===== src/rtl/cache_line_fill.sv =====
// cache_line_fill
// Refill engine for a direct-mapped cache. On a miss it requests one line
// from the SPI flash reader. It packs the returned bytes little-endian into
// 32-bit words and writes each word into the line's slot of the data RAM.
// The RAM port is shared, so each word waits for an arbiter grant.

module cache_line_fill #(
    parameter int LINE_WORDS = 8,
    parameter int RAM_AW     = 10,
    parameter int FLASH_AW   = 24
) (
    input  logic                clk_i,
    input  logic                rst_ni,

    input  logic                fill_req_i,
    input  logic [FLASH_AW-1:0] fill_addr_i,
    output logic                fill_ready_o,
    output logic                fill_done_o,
    input  logic                abort_i,

    output logic                spi_req_o,
    output logic [FLASH_AW-1:0] spi_addr_o,
    output logic [15:0]         spi_len_o,
    input  logic                spi_gnt_i,
    input  logic [7:0]          spi_data_i,
    input  logic                spi_valid_i,
    output logic                spi_ready_o,
    output logic                spi_abort_o,

    output logic                ram_en_o,
    output logic [RAM_AW-1:0]   ram_addr_o,
    output logic [31:0]         ram_wdata_o,
    output logic [3:0]          ram_we_o,
    input  logic                ram_gnt_i
);

    localparam int OFF_W = $clog2(LINE_WORDS * 4);
    localparam int WC_W  = $clog2(LINE_WORDS);
    localparam int IDX_W = RAM_AW - WC_W;

    localparam logic [WC_W-1:0]     LAST_WORD = WC_W'(LINE_WORDS - 1);
    localparam logic [15:0]         LINE_LEN  = 16'(LINE_WORDS * 4);
    localparam logic [FLASH_AW-1:0] LINE_MASK = {{(FLASH_AW-OFF_W){1'b1}}, {OFF_W{1'b0}}};

    typedef enum logic [2:0] {
        ST_IDLE   = 3'd0,
        ST_REQ    = 3'd1,
        ST_STREAM = 3'd2,
        ST_WRITE  = 3'd3,
        ST_DONE   = 3'd4
    } state_t;

    // Control state
    state_t              state_q,     state_d;
    logic [FLASH_AW-1:0] line_addr_q, line_addr_d;
    logic [IDX_W-1:0]    line_idx_q,  line_idx_d;
    logic [WC_W-1:0]     word_cnt_q,  word_cnt_d;
    logic [1:0]          byte_cnt_q,  byte_cnt_d;
    logic [31:0]         word_buf_q,  word_buf_d;

    // Registered outputs
    logic                fill_ready_q, fill_ready_d;
    logic                fill_done_q,  fill_done_d;
    logic                spi_req_q,    spi_req_d;
    logic [FLASH_AW-1:0] spi_addr_q,   spi_addr_d;
    logic                spi_ready_q,  spi_ready_d;
    logic                spi_abort_q,  spi_abort_d;
    logic                ram_en_q,     ram_en_d;
    logic [RAM_AW-1:0]   ram_addr_q,   ram_addr_d;
    logic [31:0]         ram_wdata_q,  ram_wdata_d;
    logic [3:0]          ram_we_q,     ram_we_d;

    logic                beat_s;

    assign beat_s = spi_valid_i & spi_ready_q;

    // Next-state, datapath and next-output computation
    always_comb begin
        state_d     = state_q;
        line_addr_d = line_addr_q;
        line_idx_d  = line_idx_q;
        word_cnt_d  = word_cnt_q;
        byte_cnt_d  = byte_cnt_q;
        word_buf_d  = word_buf_q;
        spi_abort_d = 1'b0;

        case (state_q)
            ST_IDLE: begin
                if (fill_req_i) begin
                    line_addr_d = fill_addr_i & LINE_MASK;
                    line_idx_d  = fill_addr_i[OFF_W +: IDX_W];
                    state_d     = ST_REQ;
                end else begin
                    state_d = ST_IDLE;
                end
            end
            ST_REQ: begin
                // The reader has not started a transfer yet, so there is
                // nothing to tell it to drop.
                if (abort_i) begin
                    state_d = ST_IDLE;
                end else if (spi_gnt_i) begin
                    state_d = ST_STREAM;
                end else begin
                    state_d = ST_REQ;
                end
            end
            ST_STREAM: begin
                if (abort_i) begin
                    spi_abort_d = 1'b1;
                    state_d     = ST_IDLE;
                end else if (beat_s) begin
                    word_buf_d[{byte_cnt_q, 3'b000} +: 8] = spi_data_i;
                    byte_cnt_d = byte_cnt_q + 2'd1;
                    if (byte_cnt_q == 2'd3) begin
                        state_d = ST_WRITE;
                    end else begin
                        state_d = ST_STREAM;
                    end
                end else begin
                    state_d = ST_STREAM;
                end
            end
            ST_WRITE: begin
                if (abort_i) begin
                    spi_abort_d = 1'b1;
                    state_d     = ST_IDLE;
                end else if (ram_gnt_i) begin
                    if (word_cnt_q == LAST_WORD) begin
                        state_d = ST_DONE;
                    end else begin
                        word_cnt_d = word_cnt_q + WC_W'(1);
                        state_d    = ST_STREAM;
                    end
                end else begin
                    state_d = ST_WRITE;
                end
            end
            ST_DONE: begin
                state_d = ST_IDLE;
            end
            default: begin
                state_d = ST_IDLE;
            end
        endcase

        // Counters restart from zero for every new line; a partial word
        // left behind by an abort is simply discarded here.
        if (state_d == ST_IDLE) begin
            word_cnt_d = {WC_W{1'b0}};
            byte_cnt_d = 2'd0;
            word_buf_d = 32'd0;
        end else begin
            word_cnt_d = word_cnt_d;
        end

        // Outputs are a function of the state being entered so that they
        // come straight out of flops.
        fill_ready_d = 1'b0;
        fill_done_d  = 1'b0;
        spi_req_d    = 1'b0;
        spi_addr_d   = {FLASH_AW{1'b0}};
        spi_ready_d  = 1'b0;
        ram_en_d     = 1'b0;
        ram_addr_d   = {RAM_AW{1'b0}};
        ram_wdata_d  = 32'd0;
        ram_we_d     = 4'h0;
        case (state_d)
            ST_IDLE: begin
                fill_ready_d = 1'b1;
            end
            ST_REQ: begin
                spi_req_d  = 1'b1;
                spi_addr_d = line_addr_d;
            end
            ST_STREAM: begin
                spi_ready_d = 1'b1;
            end
            ST_WRITE: begin
                ram_en_d    = 1'b1;
                ram_we_d    = 4'hF;
                ram_addr_d  = {line_idx_d, word_cnt_d};
                ram_wdata_d = word_buf_d;
            end
            ST_DONE: begin
                fill_done_d = 1'b1;
            end
            default: begin
                fill_ready_d = 1'b0;
            end
        endcase
    end

    // State, datapath and output registers
    always_ff @(posedge clk_i or negedge rst_ni) begin
        if (!rst_ni) begin
            state_q      <= ST_IDLE;
            line_addr_q  <= {FLASH_AW{1'b0}};
            line_idx_q   <= {IDX_W{1'b0}};
            word_cnt_q   <= {WC_W{1'b0}};
            byte_cnt_q   <= 2'd0;
            word_buf_q   <= 32'd0;
            fill_ready_q <= 1'b1;
            fill_done_q  <= 1'b0;
            spi_req_q    <= 1'b0;
            spi_addr_q   <= {FLASH_AW{1'b0}};
            spi_ready_q  <= 1'b0;
            spi_abort_q  <= 1'b0;
            ram_en_q     <= 1'b0;
            ram_addr_q   <= {RAM_AW{1'b0}};
            ram_wdata_q  <= 32'd0;
            ram_we_q     <= 4'h0;
        end else begin
            state_q      <= state_d;
            line_addr_q  <= line_addr_d;
            line_idx_q   <= line_idx_d;
            word_cnt_q   <= word_cnt_d;
            byte_cnt_q   <= byte_cnt_d;
            word_buf_q   <= word_buf_d;
            fill_ready_q <= fill_ready_d;
            fill_done_q  <= fill_done_d;
            spi_req_q    <= spi_req_d;
            spi_addr_q   <= spi_addr_d;
            spi_ready_q  <= spi_ready_d;
            spi_abort_q  <= spi_abort_d;
            ram_en_q     <= ram_en_d;
            ram_addr_q   <= ram_addr_d;
            ram_wdata_q  <= ram_wdata_d;
            ram_we_q     <= ram_we_d;
        end
    end

    assign fill_ready_o = fill_ready_q;
    assign fill_done_o  = fill_done_q;
    assign spi_req_o    = spi_req_q;
    assign spi_addr_o   = spi_addr_q;
    assign spi_len_o    = LINE_LEN;
    assign spi_ready_o  = spi_ready_q;
    assign spi_abort_o  = spi_abort_q;
    assign ram_addr_o   = ram_addr_q;
    assign ram_wdata_o  = ram_wdata_q;

    // An abort that coincides with a grant must not commit the word, so the
    // enables are masked combinationally by abort_i in that cycle.
    assign ram_en_o = ram_en_q & ~abort_i;
    assign ram_we_o = ram_we_q & {4{~abort_i}};

endmodule

===== config.mk =====
export PLATFORM = ihp-sg13g2
export DESIGN_NAME = cache_line_fill
export DESIGN_NICKNAME = d
export VERILOG_FILES = /design/src/rtl/cache_line_fill.sv
export SDC_FILE = /design/constraint.sdc
export NUM_CORES = 1
export LEC_CHECK = 0
export BUFFER_PORTS_ARGS = -buffer_cell sg13g2_buf_4
export CELL_PAD_IN_SITES_DETAIL_PLACEMENT = 0
export CELL_PAD_IN_SITES_GLOBAL_PLACEMENT = 1
export CORE_AREA = 22 22 153 220
export DETAILED_ROUTE_END_ITERATION = 8
export DIE_AREA = 0 0 175 242
export PLACE_DENSITY = 0.79
export SYNTH_ARGS = -nofsm -noshare
export SYNTH_HDL_FRONTEND = slang
export SYNTH_SLANG_ARGS = --single-unit
export TNS_END_PERCENT = 20

===== constraint.sdc =====
create_clock -name clk_i -period 0.9 [get_ports clk_i]
set_input_delay 0.045 -clock clk_i [delete_from_list [all_inputs] [get_ports clk_i]]
set_output_delay 0.045 -clock clk_i [all_outputs]
set_load 0.05 [all_outputs]

# Word level (Yosys, flattened, before mapping)
# Index checks and enable logic that the tools add are counted.
# word_totals
reg_bits,147
inputBits,39
out_inout_bits,92
wordCells,80
# classes
eq_ne,10
reduce_logical,6
shifts,2
mux,39
n_bitwise,4
n_addsub,3
# op_table
cell,n
32-bit 2-to-1 mux,5
24-bit 2-to-1 mux,3
32-bit bitwise mux,1
8-bit by 7-bit variable shift with 32-bit output (first input constant),1
8-bit by 7-bit indexed part select with 32-bit output,1
3-bit 2-to-1 mux,10
7-bit 2-to-1 mux,2
3-bit by 2-bit == test with 1-bit output (second input constant),4
2-bit 2-to-1 mux,6
3-bit one-hot mux with 4 select lines,1
10-bit 2-to-1 mux,1
1-bit 2-to-1 mux,9
5-bit negator with 7-bit output,1
3-bit by 1-bit == test with 1-bit output (second input constant),2
3-bit == test (second input constant),2
3-bit zero test,2
4-bit bitwise AND,1
4-bit 2-to-1 mux,1
2-bit nonzero test,2
3-bit by 1-bit adder with 3-bit output (second input constant),1
3-bit AND reduction,1
2-bit by 1-bit adder with 2-bit output (second input constant),1
1-bit bitwise AND,2
2-bit == test (second input constant),1
other kinds (3),3

# Depth between registers and ports, before layout
# depth
ltp_word,8
mapped_depth,8
ltp_nobuf,4

# Worst setup path before layout
# No wires, ideal clock.
# synth_path
kind,flip-flop to flip-flop
start,register spi_ready_q (netlist: spi_ready_o)
end,register ram_addr_q[0] (netlist: ram_addr_o[0])
t_required_ns,0.782
path_stages_with_launch,9
path_buffers,4
slack_ns,-0.322
arrival_ns,1.104
synth_period_minus_slack_ns,1.222
setup_ns,0.118
cell_sequence,dfrbpq_1 > and2_1 > buf_1 > and4_1 > buf_4 > nor2_2 > buf_8 > buf_8 > nor2b_2
# synth_via
elab_chain_len,7
word_cells_on_any_way,8
classes_between,eq/ne (1); mux (5); bitwise (1); reduce/logical (1)
# synth_rtl
element,line_no,source
start: declaration,66,"logic spi_ready_q, spi_ready_d;"
start signal: assignment,224,spi_ready_q <= spi_ready_d;
1-bit bitwise AND (*),75,assign beat_s = spi_valid_i & spi_ready_q;
3-bit 2-to-1 mux (*),112,end else if (beat_s) begin
3-bit 2-to-1 mux (*),109,if (abort_i) begin
3-bit one-hot mux with 4 select lines (*),87,case (state_q)
3-bit zero test,149,if (state_d == ST_IDLE) begin
3-bit 2-to-1 mux,149,
10-bit 2-to-1 mux (*),168,case (state_d)
net ram_addr_d[0],69,"logic [RAM_AW-1:0] ram_addr_q, ram_addr_d;"
end signal: assignment,210,ram_addr_q <= {RAM_AW{1'b0}};
end signal: assignment,227,ram_addr_q <= ram_addr_d;
end: declaration,69,
# The timed path passes the listed nets; every way through them passes the cells marked *.
# A chain may end at the register's enable or synchronous reset.

# Worst setup path in the final report
# layout_path
start,register state_q[0]
end,register spi_addr_q[9] (netlist: spi_addr_o[9])
# layout_via
word_cells_on_any_way,8
classes_between,eq/ne (4); mux (3); reduce/logical (1)
# layout_lines
element,line_no,source
start: declaration,54,"state_t state_q, state_d;"
start signal: assignment,214,state_q <= state_d;
3-bit zero test,87,
24-bit 2-to-1 mux,87,
net line_addr_d[9],55,"logic [FLASH_AW-1:0] line_addr_q, line_addr_d;"
24-bit 2-to-1 mux,168,
net spi_addr_d[9],65,"logic [FLASH_AW-1:0] spi_addr_q, spi_addr_d;"
end signal: assignment,206,spi_addr_q <= {FLASH_AW{1'b0}};
end signal: assignment,223,spi_addr_q <= spi_addr_d;
end: declaration,65,
# The timed path passes the listed nets, and every way through them passes these cells.

==> results.yml <==
run_status:
  status: "complete, but fails checks"
  failed_checks: "max-fanout violations, negative setup slack"
sta:
  hold_viol: 0
  fmax_ghz: 0.932
  slew_violations: 0
  fin_skew_ns: 0.00926
  min_period_over_period_pct: 119
  timing.final.ws_setup_ns: -0.173
  minimum_period_implied_by_the_final_worst_setup_slack_ns: 1.07
  timing.final.setup_violations: 141
  slew-limit-headroom_pct: 90.7
  rsz0062_at_grt: "true"
  timing_worst_slew_pin_value_ns: 0.234
  drv_fanout: 1
clocking:
  clockBufferDepth: 3
  path_clk_slew_ns: 0.03
  cts-buffers-inserted: 49
  clkLatencyLatePin_ns: 0.37
  cts.htree.levels: 5
  cts_tree: "built"
  cts-root-buf: "sg13g2_buf_8"
  clock-sinks: 142
critical_path:
  cp_common_cell: "sg13g2_buf_8"
  timing.critical_path.to_type: "flip-flop"
  critPathLaunchType: "flip-flop"
  path_class: "reg2reg"
  worstPathCellList: "nor2_2 -> nand3b_1 -> buf_8 -> buf_8 -> buf_8 -> mux2_1 -> nor2b_2"
  critical_path_at_ns: 1.32
  crit_slowest_cell: "sg13g2_dfrbpq_2"
  cp_max_fo: 6
  critical-path-max-stage-delay_ns: 0.19
  required_ns: 1.15
logic_synthesis:
  leading_register_cell_type_out_of_synthesis: "sg13g2_dfrbpq_1"
  syn-cell-area_sq_um: 10000
  synth_area_leaders: "sg13g2_dfrbpq_1 70%, sg13g2_mux2_1 6.3%, sg13g2_nor2b_1 4.5%, sg13g2_nand2_1 3.8%, sg13g2_a21oi_1 2.5%"
  yosysUniqueCellTypes: 28
  ys_seq_area_share_pct: 69.5
  yosys_register_bits: 142
  post_synth.cell_area_avg_sq_um: 22.7
  yosysTopAreaCell: "sg13g2_dfrbpq_1"
  netlist_instances: 441
  post-synth-top-area-fraction_pct: 69.5
  synth.yosys.warnings: 1
route:
  vias_per_cell: 5.46
  detailedRoute.firstIterationViolations: 116
  postRouteAntennaNets: 0
  wl_metal2_um: 11800
  metal3_wirelength_um: 8480
  routed-via-count: 3884
  wirelength_um: 20500
  drt-pass1-iter-count: 4
  detail_route.drc_violations: 0
  metal4_wire_len_um: 269
  dr_wl_cell_um: 28.8
placement:
  count_of_buffers_inserted_at_the_top_level_ports: 109
  dp.final_hpwl_um: 14900
  gp_congestion: 0.574
  postPlaceCellArea_sq_um: 12000
job:
  max-cap-violations: 0
floorplan:
  tap-cell-count: 0
  core_area_sq_um: 25700
  fp.dieW_um: 175
  fp.dieH_um: 242
  fp-row-count: 52
  floorplan.initialDensity_pct: 39.0
  floorplan.io_pins: 131
  die_area_sq_um: 42400
finish:
  post-route-util_pct: 57.2
  post_route_cells_drive_above_1_share_pct: 36.5
  post-route-cell-area_sq_um: 14700
  layout.cells.most_common_list: "138 x sg13g2_dfrbpq_1, 122 x sg13g2_buf_4, 49 x sg13g2_buf_8, 46 x sg13g2_nand2_1, 43 x sg13g2_buf_1"
  fillCellCount: 1215
  layout.cells.most_common: "sg13g2_dfrbpq_1"
  antennaDiodeCount: 0
  finish.net_count: 739
  syn2layout_area_growth_pct: 46.7
global_routing:
  grt_start_max_net_pins: 17
  first_pass_grt_wire_length_um: 31300
  antenna_found_initial: 0
  gr-total-overflow: 0
  number_of_global_route_vias_before_repair: 4165
  global_route.usage.total_pct: 6.76
pwr:
  ir_drop_worst_case_vdd_uv: 38100
  total_leakage_power_uw: 0.846
  power.density_cell_area_nw_per_um2: 1290
min_path:
  worstHoldPathType: "in2reg"
==> critical path: cells and delay by family, from the launching register on <==
family | cells | cell delay [ns]
AND/OR/NAND/NOR | 3 | 0.35
buffers and inverters | 3 | 0.28
flip-flops | 1 | 0.19
multiplexers | 1 | 0.13
==> timing repair <==
action,in CTS,in global routing
hold endpoints to repair,101,0
resized for setup,37,33
endpoints found under the setup margin,132,146
hold buffers,32,0
setup buffers,11,3
pin swaps,12,7
==> Yosys cell counts (3+ instances only) <==
master           count
sg13g2_inv_1        12
sg13g2_buf_2         3
sg13g2_buf_4         3
sg13g2_nor3_1        3
sg13g2_and2_1       22
sg13g2_buf_8         7
sg13g2_nor2_1        8
sg13g2_mux2_1       35
sg13g2_nand2_1      53
sg13g2_dfrbpq_1    142
sg13g2_nor2b_1      50
sg13g2_and4_1        4
sg13g2_a21oi_1      28
sg13g2_nor2b_2       8
sg13g2_buf_1        32
sg13g2_a22oi_1       8
sg13g2_nand2b_1      3
sg13g2_nand4_1       5
==> final cells by class <==
type	count	area (sq um)	area share, %
flip-flops and latches	142	6960	47.4
clock buffers	49	1500	10.2
clock inverters	14	76.2	0.519
repair buffers	239	3330	22.7
tie cells	16	116	0.791
inverters	12	65.3	0.445
multi-input cells	240	2620	17.9
==> sequential cells by signal (all words and copies together) (netlist names) <==
register      flops
ram_addr_o       10
byte_cnt_q        2
line_addr_q      24
fill_done_o       1
spi_addr_o       24
spi_ready_o       1
ram_wdata_o      32
spi_req_o         1
word_buf_q       32
ram_we_q          1
spi_abort_o       1
word_cnt_q        3
state_q           2
fill_ready_o      1
line_idx_q        7
==> layer usage <==
layer | vias up | track usage (%) | share of wire (%)
Metal1 | 2065 | - | -
Metal2 | 1774 | 18.2 | 57
Metal3 | 45 | 9.82 | 41
Metal4 | 0 | 0.0216 | 1.3
Metal5 | - | 0 | 0
==> final timing paths <==
path / from / cells after the start / slack [ns] / end
min: abort_i / 5 / 0.06 / word_cnt_q[0]$_DFF_PN0_
min reg2reg: word_buf_q[16]$_DFF_PN0_ / 1 / 0.27 / ram_wdata_o[16]$_DFF_PN0_
max in group asynchronous: rst_ni / 4 / 0.20 / ram_wdata_o[7]$_DFF_PN0_
max: state_q[0]$_DFF_PN0_ / 7 / -0.17 / spi_addr_o[9]$_DFF_PN0_
min in group asynchronous: rst_ni / 2 / 0.29 / line_addr_q[14]$_DFF_PN0_
max reg2reg: state_q[0]$_DFF_PN0_ / 7 / -0.17 / spi_addr_o[9]$_DFF_PN0_
==> report_power, final <==
group,total (uW),switching [uW],internal (uW)
combinational,2110,996,1110
clock,7540,2230,5310
sequential,9330,103,9220
total,19000,3330,15600
==> cell families after synthesis <==
kind of cell	Yosys count	share of synthesized area, %
xor+xnor	2	0.290
other cells	2	0.145
compound gates	37	3.50
buf+inv	57	5.33
simple gates	166	14.8
flops	142	69.5
mux	35	6.35
==> through the flow <==
stage | total power (uW) | TNS [ns] | setup WS, ns | cells | hold slack (ns)
6_report | 19000 | -11.66 | -0.173 | 712 | 0.0631
5_1_grt | 19500 | -20.59 | -0.224 | 712 | 0.0462
4_1_cts | 18900 | -9.26 | -0.131 | 709 | 0.0360
3_5_place_dp | 11100 | -10.83 | -0.162 | 603 | 0.247
3_3_place_gp | 11000 | -9.79 | -0.159 | 603 | 0.243
2_1_floorplan | 10400 | -14.84 | -0.176 | 455 | 0.114
(Power assumes the default switching activity.)
